--- src/rtl/cpu_pkg.sv ---
// Shared CPU definitions: default datapath widths, instruction size and the
// fetch entry layout buffered between the ROM and decode.
package cpu_pkg;

  localparam int DEF_ADDR_W = 32;
  localparam int DEF_INST_W = 32;
  localparam int INST_BYTES = 4;

  typedef struct packed {
    logic [DEF_INST_W-1:0] inst;
    logic [DEF_ADDR_W-1:0] pc;
  } fetch_entry_t;

endpackage

--- src/rtl/sync_fifo_flush.sv ---
// Synchronous FIFO with a single-cycle flush. Flush wins over push and pop.
// The head entry is presented combinationally on dout.
module sync_fifo_flush #(
  parameter int WIDTH = 64,
  parameter int DEPTH = 4
) (
  input  logic                       clk,
  input  logic                       rst,
  input  logic                       push,
  input  logic                       pop,
  input  logic                       flush,
  input  logic [WIDTH-1:0]           din,
  output logic [WIDTH-1:0]           dout,
  output logic [$clog2(DEPTH):0]     count
);

  localparam int PW = $clog2(DEPTH);
  localparam int CW = PW + 1;

  logic [WIDTH-1:0] mem [DEPTH];
  logic [PW-1:0]    rd_ptr;
  logic [PW-1:0]    wr_ptr;
  logic             do_push;
  logic             do_pop;

  assign do_push = push & ~flush & (count != CW'(DEPTH));
  assign do_pop  = pop & ~flush & (count != '0);
  assign dout    = mem[rd_ptr];

  // Storage array; contents need no reset because count gates visibility.
  always_ff @(posedge clk) begin
    if (do_push) mem[wr_ptr] <= din;
  end

  // Pointer and count bookkeeping.
  always_ff @(posedge clk or negedge rst) begin
    if (!rst) begin
      rd_ptr <= '0;
      wr_ptr <= '0;
      count  <= '0;
    end else if (flush) begin
      rd_ptr <= '0;
      wr_ptr <= '0;
      count  <= '0;
    end else begin
      if (do_push) wr_ptr <= wr_ptr + PW'(1);
      if (do_pop)  rd_ptr <= rd_ptr + PW'(1);
      case ({do_push, do_pop})
        2'b10:   count <= count + CW'(1);
        2'b01:   count <= count - CW'(1);
        default: count <= count;
      endcase
    end
  end

  // The upstream credit scheme must never deliver a word with no room left.
  assert property (@(posedge clk) disable iff (!rst)
    !(push && !pop && !flush && count == CW'(DEPTH)));

endmodule

--- src/rtl/fetch_queue.sv ---
// Instruction fetch front end: walks a fetch PC through a one-cycle-latency
// ROM, buffers returned words with their PCs, and hands them to decode over
// valid/ready. A redirect discards everything queued and in flight.
module fetch_queue
  import cpu_pkg::*;
#(
  parameter int ADDR_W                = DEF_ADDR_W,
  parameter int INST_W                = DEF_INST_W,
  parameter int ROM_AW                = 5,
  parameter int DEPTH                 = 4,
  parameter logic [ADDR_W-1:0] RESET_PC = '0
) (
  input  logic                     clk,
  input  logic                     rst,
  output logic [ROM_AW-1:0]        rom_addr,
  input  logic [INST_W-1:0]        rom_q,
  input  logic                     redirect_valid,
  input  logic [ADDR_W-1:0]        redirect_pc,
  output logic                     inst_valid,
  output logic [INST_W-1:0]        inst,
  output logic [ADDR_W-1:0]        inst_pc,
  input  logic                     inst_ready,
  output logic [$clog2(DEPTH):0]   occupancy
);

  localparam int CW = $clog2(DEPTH) + 1;

  logic [ADDR_W-1:0] pc_f;
  logic [ADDR_W-1:0] pc_d1;
  logic              req_d1;
  logic              pop;
  logic              push;
  logic              issue;
  logic [CW:0]       committed;
  logic [INST_W-1:0] head_inst;
  logic [ADDR_W-1:0] head_pc;
  logic [INST_W-1:0] last_inst;
  logic [ADDR_W-1:0] last_pc;
  logic              not_empty;

  assign rom_addr   = pc_f[ROM_AW+1:2];
  assign not_empty  = (occupancy != '0);
  assign inst_valid = not_empty & ~redirect_valid;
  assign pop        = inst_valid & inst_ready;
  assign push       = req_d1 & ~redirect_valid;

  // Entries held plus the word already in flight, minus what leaves now,
  // must stay below DEPTH so the next returned word always has a slot.
  assign committed  = {1'b0, occupancy} + (CW+1)'(req_d1) - (CW+1)'(pop);
  assign issue      = ~redirect_valid & (committed < (CW+1)'(DEPTH));

  // With the queue empty the head slot holds stale data, so show the last
  // delivered entry instead.
  assign inst    = not_empty ? head_inst : last_inst;
  assign inst_pc = not_empty ? head_pc   : last_pc;

  // Fetch PC and in-flight request tracking.
  always_ff @(posedge clk or negedge rst) begin
    if (!rst) begin
      pc_f   <= RESET_PC;
      pc_d1  <= '0;
      req_d1 <= 1'b0;
    end else begin
      req_d1 <= issue;
      pc_d1  <= pc_f;
      if (redirect_valid)
        pc_f <= {redirect_pc[ADDR_W-1:2], 2'b00};
      else if (issue)
        pc_f <= pc_f + ADDR_W'(INST_BYTES);
    end
  end

  // Remember the head on display so it can be held once the queue drains.
  always_ff @(posedge clk or negedge rst) begin
    if (!rst) begin
      last_inst <= '0;
      last_pc   <= '0;
    end else if (not_empty) begin
      last_inst <= head_inst;
      last_pc   <= head_pc;
    end
  end

  sync_fifo_flush #(
    .WIDTH (INST_W + ADDR_W),
    .DEPTH (DEPTH)
  ) u_fifo (
    .clk   (clk),
    .rst   (rst),
    .push  (push),
    .pop   (pop),
    .flush (redirect_valid),
    .din   ({rom_q, pc_d1}),
    .dout  ({head_inst, head_pc}),
    .count (occupancy)
  );

endmodule

--- config.mk ---
export PLATFORM = asap7
export DESIGN_NAME = fetch_queue
export DESIGN_NICKNAME = d
export VERILOG_FILES = /design/src/rtl/cpu_pkg.sv /design/src/rtl/sync_fifo_flush.sv /design/src/rtl/fetch_queue.sv
export SDC_FILE = /design/constraint.sdc
export NUM_CORES = 1
export LEC_CHECK = 0
export BUFFER_PORTS_ARGS = -buffer_cell BUFx2_ASAP7_75t_R
export CAP_MARGIN = 25
export CORE_MARGIN = 1.2
export CORE_UTILIZATION = 60
export CORNER = BC
export CTS_BUF_LIST = BUFx16f_ASAP7_75t_R
export CTS_CLUSTER_DIAMETER = 30
export CTS_CLUSTER_SIZE = 8
export DETAILED_ROUTE_END_ITERATION = 12
export HOLD_SLACK_MARGIN = 8.0
export PLACE_DENSITY = 0.83
export SLEW_MARGIN = 20
export SYNTH_ARGS = -nofsm -noshare
export SYNTH_HDL_FRONTEND = slang
export SYNTH_SLANG_ARGS = --single-unit
--- constraint.sdc ---
# times in ps, capacitances in fF
create_clock -name clk -period 332 [get_ports clk]
set_input_delay 33.2 -clock clk [delete_from_list [all_inputs] [get_ports clk]]
set_output_delay 33.2 -clock clk [all_outputs]
set_load 2 [all_outputs]
======== Yosys cells after proc, flatten, opt, wreduce, memory -nomap -nowiden ========
Memory sizes are Yosys's and may differ from the RTL's.
Index checks and enable logic that the tools add are counted.
word-level totals
  memories ................................ 1
  bits of input ports ..................... 68
  memory bits (writable) .................. 256
  flip-flop bits (word level) ............. 136
operators by class
  bitwise logic cells ..................... 9
  reductions and logical operators ........ 5
  add/sub/neg operators ................... 7
  muxes and demuxes ....................... 12
  eq/ne operators ......................... 3
  $lt $le $gt $ge ......................... 1
memories
  memory      depth  width  rd ports  clocked after memory_dff  write ports  RTL line               source
  u_fifo.mem  4      64     1         0                         1            sync_fifo_flush.sv:20  logic [WIDTH-1:0] mem [DEPTH];
operators by type and width
  cell                                                  number
  two-way mux 32 bit                                    4
  adder 32 x 3 -> 32 bit (second input constant)        1
  AND 1 bit                                             8
  two-way mux 2 bit                                     4
  case mux 3 bit (2 select lines)                       1
  nonzero test 2 bit                                    3
  nonzero test 3 bit                                    2
  adder 2 x 1 -> 2 bit (second input constant)          2
  adder 3 x 1 -> 4 bit                                  1
  < comparator 4 x 3 -> 1 bit (second input constant)   1
  subtractor 4 x 1 -> 4 bit                             1
  adder 3 x 1 -> 3 bit (second input constant)          1
  two-way mux 3 bit                                     1
  inequality test 3 bit (second input constant)         1
  subtractor 3 x 1 -> 3 bit (second input constant)     1
  equality test 2 x 1 -> 1 bit (second input constant)  1
  equality test 2 bit (second input constant)           1
  two-way mux 1 bit                                     2
  NOT 1 bit                                             1

======== Longest topological paths before layout ========
Gate-level depths: netlist of the first run.
  depth after elaboration ................. 8
  mapped depth ............................ 8

======== Cells and area by module ========
A second synthesis of the first run with hierarchy kept.
unflattened totals
  cell total of the unflattened synthesis .. 1979
  area, all modules ....................... 266.275 µm²
by module, submodules not included
  module           times used  cells an instance  seq. area each (µm²)  area each (µm²)
  sync_fifo_flush  1           1463               77.303                182.483
  fetch_queue      1           516                47.385                83.791

======== Worst setup path after synthesis of the first run ========
OpenSTA, ideal clock, no wires.
  kind .................................... reg-to-reg
  from .................................... register pc_f[12]
  to ...................................... register pc_f[31]
  setup time .............................. 4.9 ps
  arrival ................................. 212.4 ps
  buffers on the path ..................... 0
  required time ........................... 327.1 ps
  slack ................................... 114.7 ps
  cell stages (with the launch flop) ...... 6
  cell sequence ........................... DFFASRHQNx1 > OR5x1 > OR5x1 > OR3x1 > OR5x1 > AO31x2
between the ends
  cells in the longest elaborated chain, start to end .. 3
ends and longest elaborated chain
  element                 RTL line           source
  start, declared         fetch_queue.sv:28  logic [ADDR_W-1:0] pc_f;
  start signal, assigned  fetch_queue.sv:67  pc_f <= {redirect_pc[ADDR_W-1:2], 2'b00};
  start signal, assigned  fetch_queue.sv:69  pc_f <= pc_f + ADDR_W'(INST_BYTES);
  adder 32 x 3 -> 32 bit  fetch_queue.sv:69
  two-way mux 32 bit      fetch_queue.sv:68  else if (issue)
  two-way mux 32 bit      fetch_queue.sv:66  if (redirect_valid)
No other way between the ends. The select of a mux whose other input is x is not followed.
A chain may end at the register's enable or synchronous reset.

======== Final worst setup path of the first run ========
  from .................................... register u_fifo.rd_ptr[0]
  to ...................................... output port inst[15]
between the ends
  cells in the longest elaborated chain, start to end .. 2
ends and longest elaborated chain
  element                   RTL line               source
  start, declared           sync_fifo_flush.sv:21  logic [PW-1:0] rd_ptr;
  start signal, assigned    sync_fifo_flush.sv:47  if (do_pop) rd_ptr <= rd_ptr + PW'(1);
  memory read (4 x 64 bit)  -
  two-way mux 32 bit        -
  end, declared             fetch_queue.sv:20      output logic [INST_W-1:0] inst,
No other way between the ends.

==> results.tsv, run 1 <==
stage	metric	value	unit
outcome	status	finished clean	
power_and_ir_drop	Pleak	174	nW
setup_path	critical path's top delay family	buffers and inverters	
grt	overall routing resource usage	0.116	
timing	fin crit share	0.963	
setup_path	Setup crit start kind	register	
floorplanning	FP Rows	75	
grt	overflow left after global routing	0	
synthesis	ys async rst share	0.347	
floorplanning	core area	414	um^2
placed_design	post-DP HPWL	3190	um
floorplanning	Die Area	527	um^2
grt	pin count of the biggest net entering global routing	105	
power_and_ir_drop	Net Sw Frac	0.288	
run	Max Cap Viol	0	
clocking	Max Buffers Root-to-Sink	3	
grt	first-pass GRT wire length	8180	um
power_and_ir_drop	Int Power	5.24	mW
clocking	Worst-Skew Late Latency	64	ps
floorplanning	overall die height	23.0	um
routing	Max Used Layer	M5	
placed_design	port buffer count	138	
routing	WL/cell	2.19	um
timing	RSZ-0062 raised after global routing	no	
layout	# nets final	2237	
power_and_ir_drop	sequential share of power	0.395	
clocking	clk root buf	BUFx16f	
power_and_ir_drop	cell area power density	24600	nW/um^2
floorplanning	I/O pins	141	
synthesis	Avg Inst Size Synth	0.142	um^2
setup_path	CP Class	register to output port	
setup_path	Critical Path Slowest Stage Cell	DFFASRHQNx1	
synthesis	Seq/Total Area, Yosys	0.482	
setup_path	crit end category	output port	
synthesis	Synth area leader	DFFHQNx1	
synthesis	register bit count reported by yosys	380	
setup_path	Crit path required time	299	ps
synthesis	distinct cell type count after synthesis	40	
routing	Starting DRT DRC Count	541	
hold_path	hold crit path type	primary input to register	
timing	relative slew slack	0.340	
clocking	Sink Count	380	
routing	DRT M2 WL	1880	um
layout	Area growth, synth to finish	18.0	%
timing	Fin Clk Skew	8.74	ps
routing	DRT antenna net count	0	
floorplanning	die extent in x	23.0	um
timing	Hold Worst Slack	12.4	ps
routing	WL final	5180	um
power_and_ir_drop	switching pwr	2.12	mW
synthesis	Post-Syn Area	254	um^2
power_and_ir_drop	Max IR drop VDD	11.7	mV
setup_path	CP bufs+invs	4	
synthesis	post-synth top area share	0.285	
routing	M4 WL	549	um
floorplanning	Initial Utilization	0.612	
setup_path	crit-path cells	BUFx3 > BUFx6f > NAND2x1 > OA211x2 > INVx1 > OA211x2 > AOI21x1 > BUFx2	
timing	Setup-failing EPs final	0	
synthesis	main area contributors after synthesis	DFFHQNx1, DFFASRHQNx1, AND2x2	
clocking	total CTS buffers	53	
timing	Fmax	3.13	GHz
clocking	CTS tree	built	
timing	Worst-Margin Slew	211	ps
routing	total number of vias	17500	
setup_path	Critical Path Fanout Max	49	
layout	# fillers	1972	
routing	Via density	7.40	
setup_path	most used cell along the critical path	OA211x2	
routing	M3 WL post-DR	2600	um
clocking	Clock transition at path regs	8	ps
setup_path	Critical Path AT	286	ps
power_and_ir_drop	combinational share of power	0.288	
placed_design	GPL Wtd Cong	0.546	
routing	DRT Pass-1 Iters	4	
timing	Final Hold Viols	0	
synthesis	top_reg_cell synth	DFFHQNx1	
layout	share of cells above drive strength 1	0.387	
synthesis	Cells after Synth	1785	
layout	ANT cells	0	
power_and_ir_drop	clock power share	0.316	
timing	Total Neg Setup Slack	0	ps
timing	max-slew violation count	0	
timing	Tmin final	320	ps
routing	DRC violations left	0	
synthesis	Ys Warns	1	
setup_path	biggest cell delay along the critical path	63	ps
grt	vias in the first global route	16200	
clocking	H-tree levels	2	
cells in the mapped netlist, types with 7 or more instances:
cell         number
DFFHQNx1        248
AND2x2          206
INVx1           174
AO21x1          162
AOI21x1         153
NAND2x1         137
DFFASRHQNx1     132
OA211x2         128
BUFx2           124
NOR2x1           81
OA21x2           64
OR3x1            26
AO31x2           23
OR4x1            17
OR5x1            16
AND3x1           13
OR2x2             9
BUFx3             7
BUFx6f            7
OA221x2           7
OA31x2            7
through the flow:
| step | total power [mW] | util | setup slack (ps) | std cells | area [um^2] |
|---|---|---|---|---|---|
| final | 7.36 | 0.722 | 12.3 | 2359 | 299 |
| after global routing | 7.56 | 0.722 | 2.14 | 2359 | 299 |
| after CTS | 7.37 | 0.721 | 10.8 | 2355 | 299 |
| after detailed placement | 5.01 | 0.646 | 62.8 | 2105 | 268 |
| after global placement | 4.97 | 0.646 | 66.1 | 2105 | 268 |
| after floorplan | 4.60 | - | 115 | 1916 | 259 |
repair_timing:
item	4_1_cts	5_1_grt
hold endpoints to repair	191	0
hold buffers	155	0
resized for setup	0	3
setup endpoints to repair	0	9
setup buffers	0	3
power by group through the flow:
stage	clock network, mW	logic [mW]	registers, mW
2_1_floorplan	0	1.70	2.90
3_3_place_gp	0	2.04	2.93
3_5_place_dp	0	2.07	2.94
4_1_cts	2.33	2.12	2.91
5_1_grt	2.40	2.22	2.93
6_report	2.33	2.12	2.91
per-layer routing:
metal / vias up / global-route usage
M3: 1053 / 0.243
M6: 0 / 0
M5: 0 / 0.0261
M1: 6616 / -
M7: - / 0
M4: 155 / 0.0256
M2: 9631 / 0.272
state kept, by name, summed over array words and instances, names as in the netlist:
name,cells
u_fifo.mem,248
last_inst,32
last_pc,32
pc_d1,30
pc_f,30
u_fifo.count,3
u_fifo.rd_ptr,2
u_fifo.wr_ptr,2
req_d1,1
tightest hold or removal path, delay by kind of cell:
family                 cells  cell delay (ps)
buffers and inverters      2               24
AND/OR/NAND/NOR            1               14
AO/OA/AOI/OAI              1               12
final timing paths:
| kind | from | to | slack, ps | cells past startpoint |
|---|---|---|---|---|
| worst max-delay path | u_fifo.rd_ptr[0]$_DFFE_PN0P_ | inst[15] | 12 | 8 |
| worst min-delay path | rom_q[27] | u_fifo.mem[1][59]$_DFFE_PP_ | 12 | 4 |
| worst max register to register | u_fifo.count[2]$_DFFE_PN0P_ | u_fifo.mem[3][60]$_DFFE_PP_ | 59 | 6 |
| worst min register to register | u_fifo.mem[2][2]$_DFFE_PP_ | u_fifo.mem[2][2]$_DFFE_PP_ | 35 | 1 |
| max in group asynchronous | rst | pc_d1[18]$_DFF_PN0_ | 203 | 4 |
| min in group asynchronous | rst | pc_d1[3]$_DFF_PN0_ | 18 | 3 |
layout by cell type (no fill, tap or decap), types with 17 or more instances in the layout:
cell type,synthesis,layout
BUFx2,124,292
DFFHQNx1,248,248
INVx1,174,211
AND2x2,206,206
AO21x1,162,162
AOI21x1,153,153
NAND2x1,137,137
DFFASRHQNx1,132,132
TIEHIx1,1,132
OA211x2,128,128
NOR2x1,81,81
OA21x2,64,64
BUFx16f,0,55
BUFx3,7,28
OR3x1,26,26
AO31x2,23,23
BUFx6f,7,17
area by class of cell:
type	instances	area [um^2]	share of cell area
Clock buffer	55	17.6	0.0590
Clock inverter	40	1.88	0.00629
Inverter	175	7.68	0.0257
Multi-Input combinational cell	1087	112	0.376
Sequential cell	380	122	0.409
Tap cell	150	4.37	0.0146
Tie cell	132	5.77	0.0193
Timing Repair Buffer	340	27.0	0.0902
kinds of logic (layout without fill, tap and decap cells):
kind of cell    Yosys count  after routing  share of synthesized area
compound gates          563            563                      0.256
xor+xnor                  4              4                    0.00253
buf+inv                 317            610                     0.0742
other cells               1            132                   0.000172
flops                   380            380                      0.482
simple gates            520            520                      0.185
Power figures use the tool's default switching activity.
==> inputs of run 2 (changes only) <==
BUFFER_PORTS_ARGS = -buffer_cell BUFx3_ASAP7_75t_R   (was -buffer_cell BUFx2_ASAP7_75t_R)
==> results.tsv, run 2 (synthesis gave the netlist of run 1 again) <==
stage	metric	value	unit	change
outcome	failing checks	setup timing		
grt	GRT busiest layer	M2		
placed_design	GPL Wtd Cong	0.547		+0.18%
power_and_ir_drop	cell area power density	24700	nW/um^2	+0.46%
setup_path	crit end category	output port		
grt	M2 Use GR	0.276		+0.00306
routing	total number of vias	17700		+1.4%
layout	Core Util, Final	0.728		+0.00609
placed_design	post-DP HPWL	3200	um	+0.27%
layout	# nets final	2250		+0.58%
clocking	Clock transition at path regs	9	ps	about the same
hold_path	hold crit path type	primary input to register		
clocking	H-tree levels	2		unchanged
grt	routing usage on M4	0.0282		+0.00255
routing	DRT antenna net count	0		unchanged
routing	DRC violations left	0		unchanged
timing	fin crit share	1.01		+0.0466
power_and_ir_drop	Max IR drop VDD	10.3	mV	-12%
routing	WL/cell	2.25	um	+2.5%
timing	relative slew slack	0.533		+0.193
timing	Worst-Margin Slew	150	ps	-61.7 ps
layout	Top reg by flops	u_fifo.mem		
layout	ANT cells	0		unchanged
timing	Fin Clk Skew	9.78	ps	+1.05 ps
power_and_ir_drop	sequential share of power	0.390		-0.005
power_and_ir_drop	Int Power	5.32	mW	+1.5%
routing	DRT Pass-1 Iters	4		unchanged
layout	Largest regs	u_fifo.mem (248), last_inst (32), last_pc (32)		
routing	Starting DRT DRC Count	411		-24%
clocking	Worst-Skew Late Latency	65	ps	+2 ps
setup_path	Crit path required time	299	ps	about the same
clocking	clk root buf	BUFx16f		
timing	Total Neg Setup Slack	-3.14	ps	-3.14 ps
placed_design	pre-CTS setup slack	63.9	ps	+1.03 ps
timing	RSZ-0062 raised after global routing	no		
floorplanning	overall die height	23.0	um	unchanged
clocking	total CTS buffers	53		unchanged
timing	max-slew violation count	0		unchanged
power_and_ir_drop	Net Sw Frac	0.287		-0.00152
clocking	Sink Count	380		unchanged
clocking	CTS tree	built		
power_and_ir_drop	Power, Total	7.46	mW	+1.3%
grt	first-pass GRT wire length	8440	um	+3.2%
floorplanning	core area	414	um^2	unchanged
timing	Final Hold Viols	0		unchanged
setup_path	Critical Path Fanout Max	110		+120%
timing	Fmax	2.98	GHz	-4.6%
power_and_ir_drop	combinational share of power	0.298		+0.010
layout	Area growth, synth to finish	19.0	%	
setup_path	Critical Path AT	302	ps	+15 ps
power_and_ir_drop	Pleak	177	nW	+2.0%
outcome	status	finished, violations left		
power_and_ir_drop	clock power share	0.312		-0.004
layout	max reg flops	248		unchanged
routing	Via density	7.47		+1.0%
clocking	Max Buffers Root-to-Sink	3		unchanged
routing	WL final	5330	um	+2.9%
grt	overall routing resource usage	0.120		+0.00394
floorplanning	I/O pins	141		unchanged
timing	Setup WS post-layout	-3.14	ps	-15.5 ps
setup_path	Setup crit start kind	register		
floorplanning	die extent in x	23.0	um	unchanged
floorplanning	Die Area	527	um^2	unchanged
power_and_ir_drop	switching pwr	2.14	mW	+0.77%
setup_path	CP Class	register to output port		
layout	footprint of the multi-input gates	112	um^2	unchanged
run	Max Cap Viol	0		unchanged
grt	pin count of the biggest net entering global routing	111		+5.7%
grt	vias in the first global route	16600		+2.2%
layout	# fillers	1904		-3.4%
timing	Setup-failing EPs final	1		+1
floorplanning	FP Rows	75		unchanged
timing	Tmin final	335	ps	+15.5 ps
layout	register area	122	um^2	unchanged
layout	share of cells above drive strength 1	0.391		+0.00429
layout	most frequent cells in the layout	DFFHQNx1, INVx1, AND2x2		
grt	overflow left after global routing	0		unchanged
timing	Hold Worst Slack	11.1	ps	-1.30 ps
floorplanning	Initial Utilization	0.612		unchanged
placed_design	port buffer count	138		unchanged
grt	M3 Resource Use GR	0.258		+0.0144
layout	most common cell after layout, fill and taps aside	DFFHQNx1		
==> run 2: cell count changes in the layout (fill, tap and decap cells not counted) <==
cell    delta
INVx1      -4
BUFx3    +133
BUFx4      -1
BUFx2    -118
BUFx12     -1
==> run 2: what timing repair did <==
item | CTS | global route
gates resized for setup | 0 | 0
setup endpoints to repair | 0 | 4
setup buffers | 0 | 1
hold endpoints to repair | 196 | 0
hold buffers | 174 | 0
==> run 2: final cells by class <==
class	count	share of cell area
multi-input combinational	1087	0.373
tap	150	0.0145
clock inverter	36	0.00565
clock buffer	55	0.0585
timing repair buffer	353	0.0984
sequential	380	0.406
tie	132	0.0191
inverter	175	0.0255
==> run 2: critical path, cell delays in order (launching register included) <==
cell         delay, ps
DFFASRHQNx1         54
BUFx24              31
NAND2x1             24
OA211x2             23
INVx1                6
OA211x2             26
AOI21x1             12
BUFx3               17
==> run 2: worst paths after layout <==
kind | endpoint | slack (ps) | cells after the start | from
hold reg to reg | u_fifo.mem[2][23]$_DFFE_PP_ | 36 | 1 | u_fifo.mem[2][23]$_DFFE_PP_
min in group asynchronous | last_pc[2]$_DFF_PN0_ | 13 | 4 | rst
max in group asynchronous | pc_f[18]$_DFFE_PN0P_ | 254 | 4 | rst
setup reg to reg | u_fifo.mem[3][47]$_DFFE_PP_ | 56 | 6 | u_fifo.count[2]$_DFFE_PN0P_
setup / recovery | inst[18] | -3 | 7 | u_fifo.rd_ptr[0]$_DFFE_PN0P_
hold / removal | pc_f[26]$_DFFE_PN0P_ | 11 | 5 | redirect_pc[26]
==> run 2: per-stage QoR <==
stage / cells / instance area (um^2)
after floorplan: 1916 / 259
after global placement: 2101 / 269
after detailed placement: 2102 / 270
after CTS: 2367 / 302
after global routing: 2368 / 302
final: 2368 / 302
==> run 2: power groups by stage <==
stage / clock [mW] / sequential (mW) / combinational (mW)
6_report: 2.33 / 2.91 / 2.22
3_5_place_dp: 0 / 2.94 / 2.14
2_1_floorplan: 0 / 2.90 / 1.70
4_1_cts: 2.33 / 2.91 / 2.22
5_1_grt: 2.40 / 2.94 / 2.32
3_3_place_gp: 0 / 2.93 / 2.12
==> run 2: routing by layer <==
metal | wire (um) | vias to the layer above
M5 | 136 | 0
M4 | 583 | 150
M1 | - | 6638
M2 | 1880 | 9735
M3 | 2730 | 1174
M7 | 0 | -
M6 | 0 | 0
==> inputs of run 3 (changes only) <==
CAP_MARGIN = not set   (was 25)
PLACE_DENSITY = 0.79   (was 0.83)
SLEW_MARGIN = not set   (was 20)
==> results.tsv, run 3 (synthesis gave the netlist of run 1 again) <==
stage	metric	value	unit	change
outcome	status	finished, violations left		
outcome	failing checks	setup timing		
grt	vias in the first global route	16100		-3.0%
power_and_ir_drop	Pleak	175	nW	-1.0%
layout	Area growth, synth to finish	18.3	%	
run	Max Cap Viol	0		unchanged
setup_path	Critical Path Slowest Stage Cell	OA211x2		
clocking	Sink Count	380		unchanged
placed_design	placed cell area	269	um^2	-0.22%
timing	RSZ-0062 raised after global routing	no		
grt	routing usage on M4	0.0247		-0.00342
layout	Largest regs	u_fifo.mem (248), last_inst (32), last_pc (32)		
setup_path	r2r worst-path depth	5		-1
grt	GRT busiest layer	M2		
floorplanning	overall die height	23.0	um	unchanged
setup_path	Setup crit start kind	register		
clocking	Clock transition at path regs	8	ps	about the same
floorplanning	core area	414	um^2	unchanged
clocking	Max Buffers Root-to-Sink	3		unchanged
grt	overall routing resource usage	0.116		-0.00448
layout	# nets final	2236		-0.62%
power_and_ir_drop	Power, Total	7.42	mW	-0.51%
clocking	clk root buf	BUFx16f		
clocking	CTS tree	built		
placed_design	post-DP HPWL	3140	um	-2.0%
floorplanning	FP Rows	75		unchanged
timing	relative slew slack	0.424		-0.109
routing	DRT Pass-1 Iters	4		unchanged
setup_path	Crit path required time	299	ps	about the same
floorplanning	I/O pins	141		unchanged
layout	Core Util, Final	0.724		-0.00376
timing	Worst-Margin Slew	184	ps	+34.7 ps
floorplanning	Initial Utilization	0.612		unchanged
power_and_ir_drop	combinational share of power	0.295		-0.003
timing	Fin Clk Skew	7.74	ps	-2.04 ps
setup_path	crit path from	u_fifo.rd_ptr[1]$_DFFE_PN0P_		
grt	first-pass GRT wire length	8170	um	-3.3%
hold_path	Worst Hold Path Cells	4		-1
routing	WL/cell	2.16	um	-4.0%
setup_path	CP bufs+invs	3		unchanged
timing	fin crit share	1.05		+0.0430
layout	# fillers	1996		+4.8%
layout	most common cell after layout, fill and taps aside	DFFHQNx1		
grt	overflow left after global routing	0		unchanged
hold_path	hold crit path type	primary input to register		
routing	DRC violations left	0		unchanged
layout	share of cells above drive strength 1	0.388		-0.00351
clocking	H-tree levels	2		unchanged
timing	Setup WS post-layout	-17.4	ps	-14.3 ps
clocking	setup bufs post-CTS	0		unchanged
routing	WL final	5080	um	-4.6%
layout	fin area	300	um^2	-0.52%
clocking	total CTS buffers	53		unchanged
hold_path	WHS Endpoint	u_fifo.mem[1][57]$_DFFE_PP_		
setup_path	Reg-to-Reg End	u_fifo.mem[0][4]$_DFFE_PP_		
setup_path	biggest cell delay along the critical path	70	ps	+16 ps
timing	Setup-failing EPs final	14		+13
timing	Final Hold Viols	0		unchanged
timing	Total Neg Setup Slack	-167	ps	-164 ps
hold_path	HP Start	rom_q[25]		
layout	max reg flops	248		unchanged
timing	Tmin final	349	ps	+14.3 ps
setup_path	FF-to-FF setup slack	54	ps	about the same
layout	ANT cells	0		unchanged
layout	most frequent cells in the layout	DFFHQNx1, AND2x2, INVx1		
setup_path	crit end category	output port		
timing	max-slew violation count	0		unchanged
grt	pin count of the biggest net entering global routing	93		-16%
power_and_ir_drop	Int Power	5.30	mW	-0.30%
clocking	number of gates resized after CTS	0		unchanged
power_and_ir_drop	switching pwr	2.12	mW	-1.0%
routing	Via density	7.33		-1.9%
power_and_ir_drop	Max IR drop VDD	10.4	mV	+1.0%
setup_path	CP Class	register to output port		
setup_path	Critical Path Fanout Max	92		-16%
grt	M3 Resource Use GR	0.239		-0.0189
setup_path	crit-path cells	BUFx6f > OA211x2 > INVx1 > OA211x2 > AOI21x1 > BUFx3		
clocking	Worst-Skew Late Latency	63	ps	-2 ps
routing	Starting DRT DRC Count	348		-15%
layout	Top reg by flops	u_fifo.mem		
setup_path	critical path's top delay family	compound AO/OA/AOI/OAI gates		
placed_design	GPL Wtd Cong	0.549		+0.42%
power_and_ir_drop	clock power share	0.312		about the same
timing	Fmax	2.86	GHz	-4.1%
setup_path	Crit Reg-Reg Startpoint	u_fifo.count[2]$_DFFE_PN0P_		
power_and_ir_drop	sequential share of power	0.392		+0.002
routing	total number of vias	17200		-2.5%
placed_design	pre-CTS setup slack	67.8	ps	+3.97 ps
setup_path	Critical Path AT	316	ps	+14 ps
floorplanning	die extent in x	23.0	um	unchanged
floorplanning	Die Area	527	um^2	unchanged
setup_path	most used cell along the critical path	OA211x2		
grt	M2 Use GR	0.276		about the same
power_and_ir_drop	cell area power density	24700	nW/um^2	about the same
power_and_ir_drop	Net Sw Frac	0.285		-0.00147
placed_design	port buffer count	138		unchanged
routing	DRT antenna net count	0		unchanged
-- run 3: timing repair --
action	4_1_cts	5_1_grt
endpoints found under the setup margin	0	0
hold buffers	162	1
endpoints found under the hold margin	198	1
-- run 3: power groups by stage --
stage | combinational, mW | clock [mW] | sequential (mW)
5_1_grt | 2.30 | 2.39 | 2.94
6_report | 2.19 | 2.32 | 2.91
2_1_floorplan | 1.70 | 0 | 2.90
3_3_place_gp | 2.11 | 0 | 2.94
3_5_place_dp | 2.13 | 0 | 2.94
4_1_cts | 2.20 | 2.32 | 2.91
-- run 3: worst min-delay path, cell delays in order --
cell    delay, ps
BUFx2          11
BUFx3          12
AND2x2         14
AO21x1         12
-- run 3: how the worst max path moves through the flow --
stage                             endpoint  slack [ps]  cells past startpoint
6_report                          inst[17]         -17                      6
5_1_grt                        inst_pc[11]           3                      6
4_1_cts                        inst_pc[22]          10                      6
3_5_place_dp   u_fifo.mem[3][44]$_DFFE_PP_          68                      6
3_3_place_gp   u_fifo.mem[3][44]$_DFFE_PP_          69                      6
2_1_floorplan         pc_f[31]$_DFFE_PN0P_         115                      5
-- run 3: layer usage --
layer / part of all wire / routed length (um)
M4: 0.10 / 508
M5: 0.027 / 135
M3: 0.50 / 2540
M7: 0 / 0
M6: 0 / 0
M2: 0.37 / 1900
-- run 3: layout make-up --
class	instances	area, um^2	share of cell area
clock buffers	55	17.6	0.0588
flip-flops and latches	380	122	0.408
tie cells	132	5.77	0.0192
well taps	150	4.37	0.0146
repair buffers	339	28.2	0.0940
clock inverters	34	1.62	0.00539
multi-input cells	1087	112	0.375
inverters	175	7.68	0.0256
-- run 3: metrics by stage --
step / hold WS [ps] / instances
2_1_floorplan: 16.3 / 1916
3_3_place_gp: 34.8 / 2100
3_5_place_dp: 35.2 / 2100
4_1_cts: 8.03 / 2351
5_1_grt: 8.87 / 2352
6_report: 11.8 / 2352
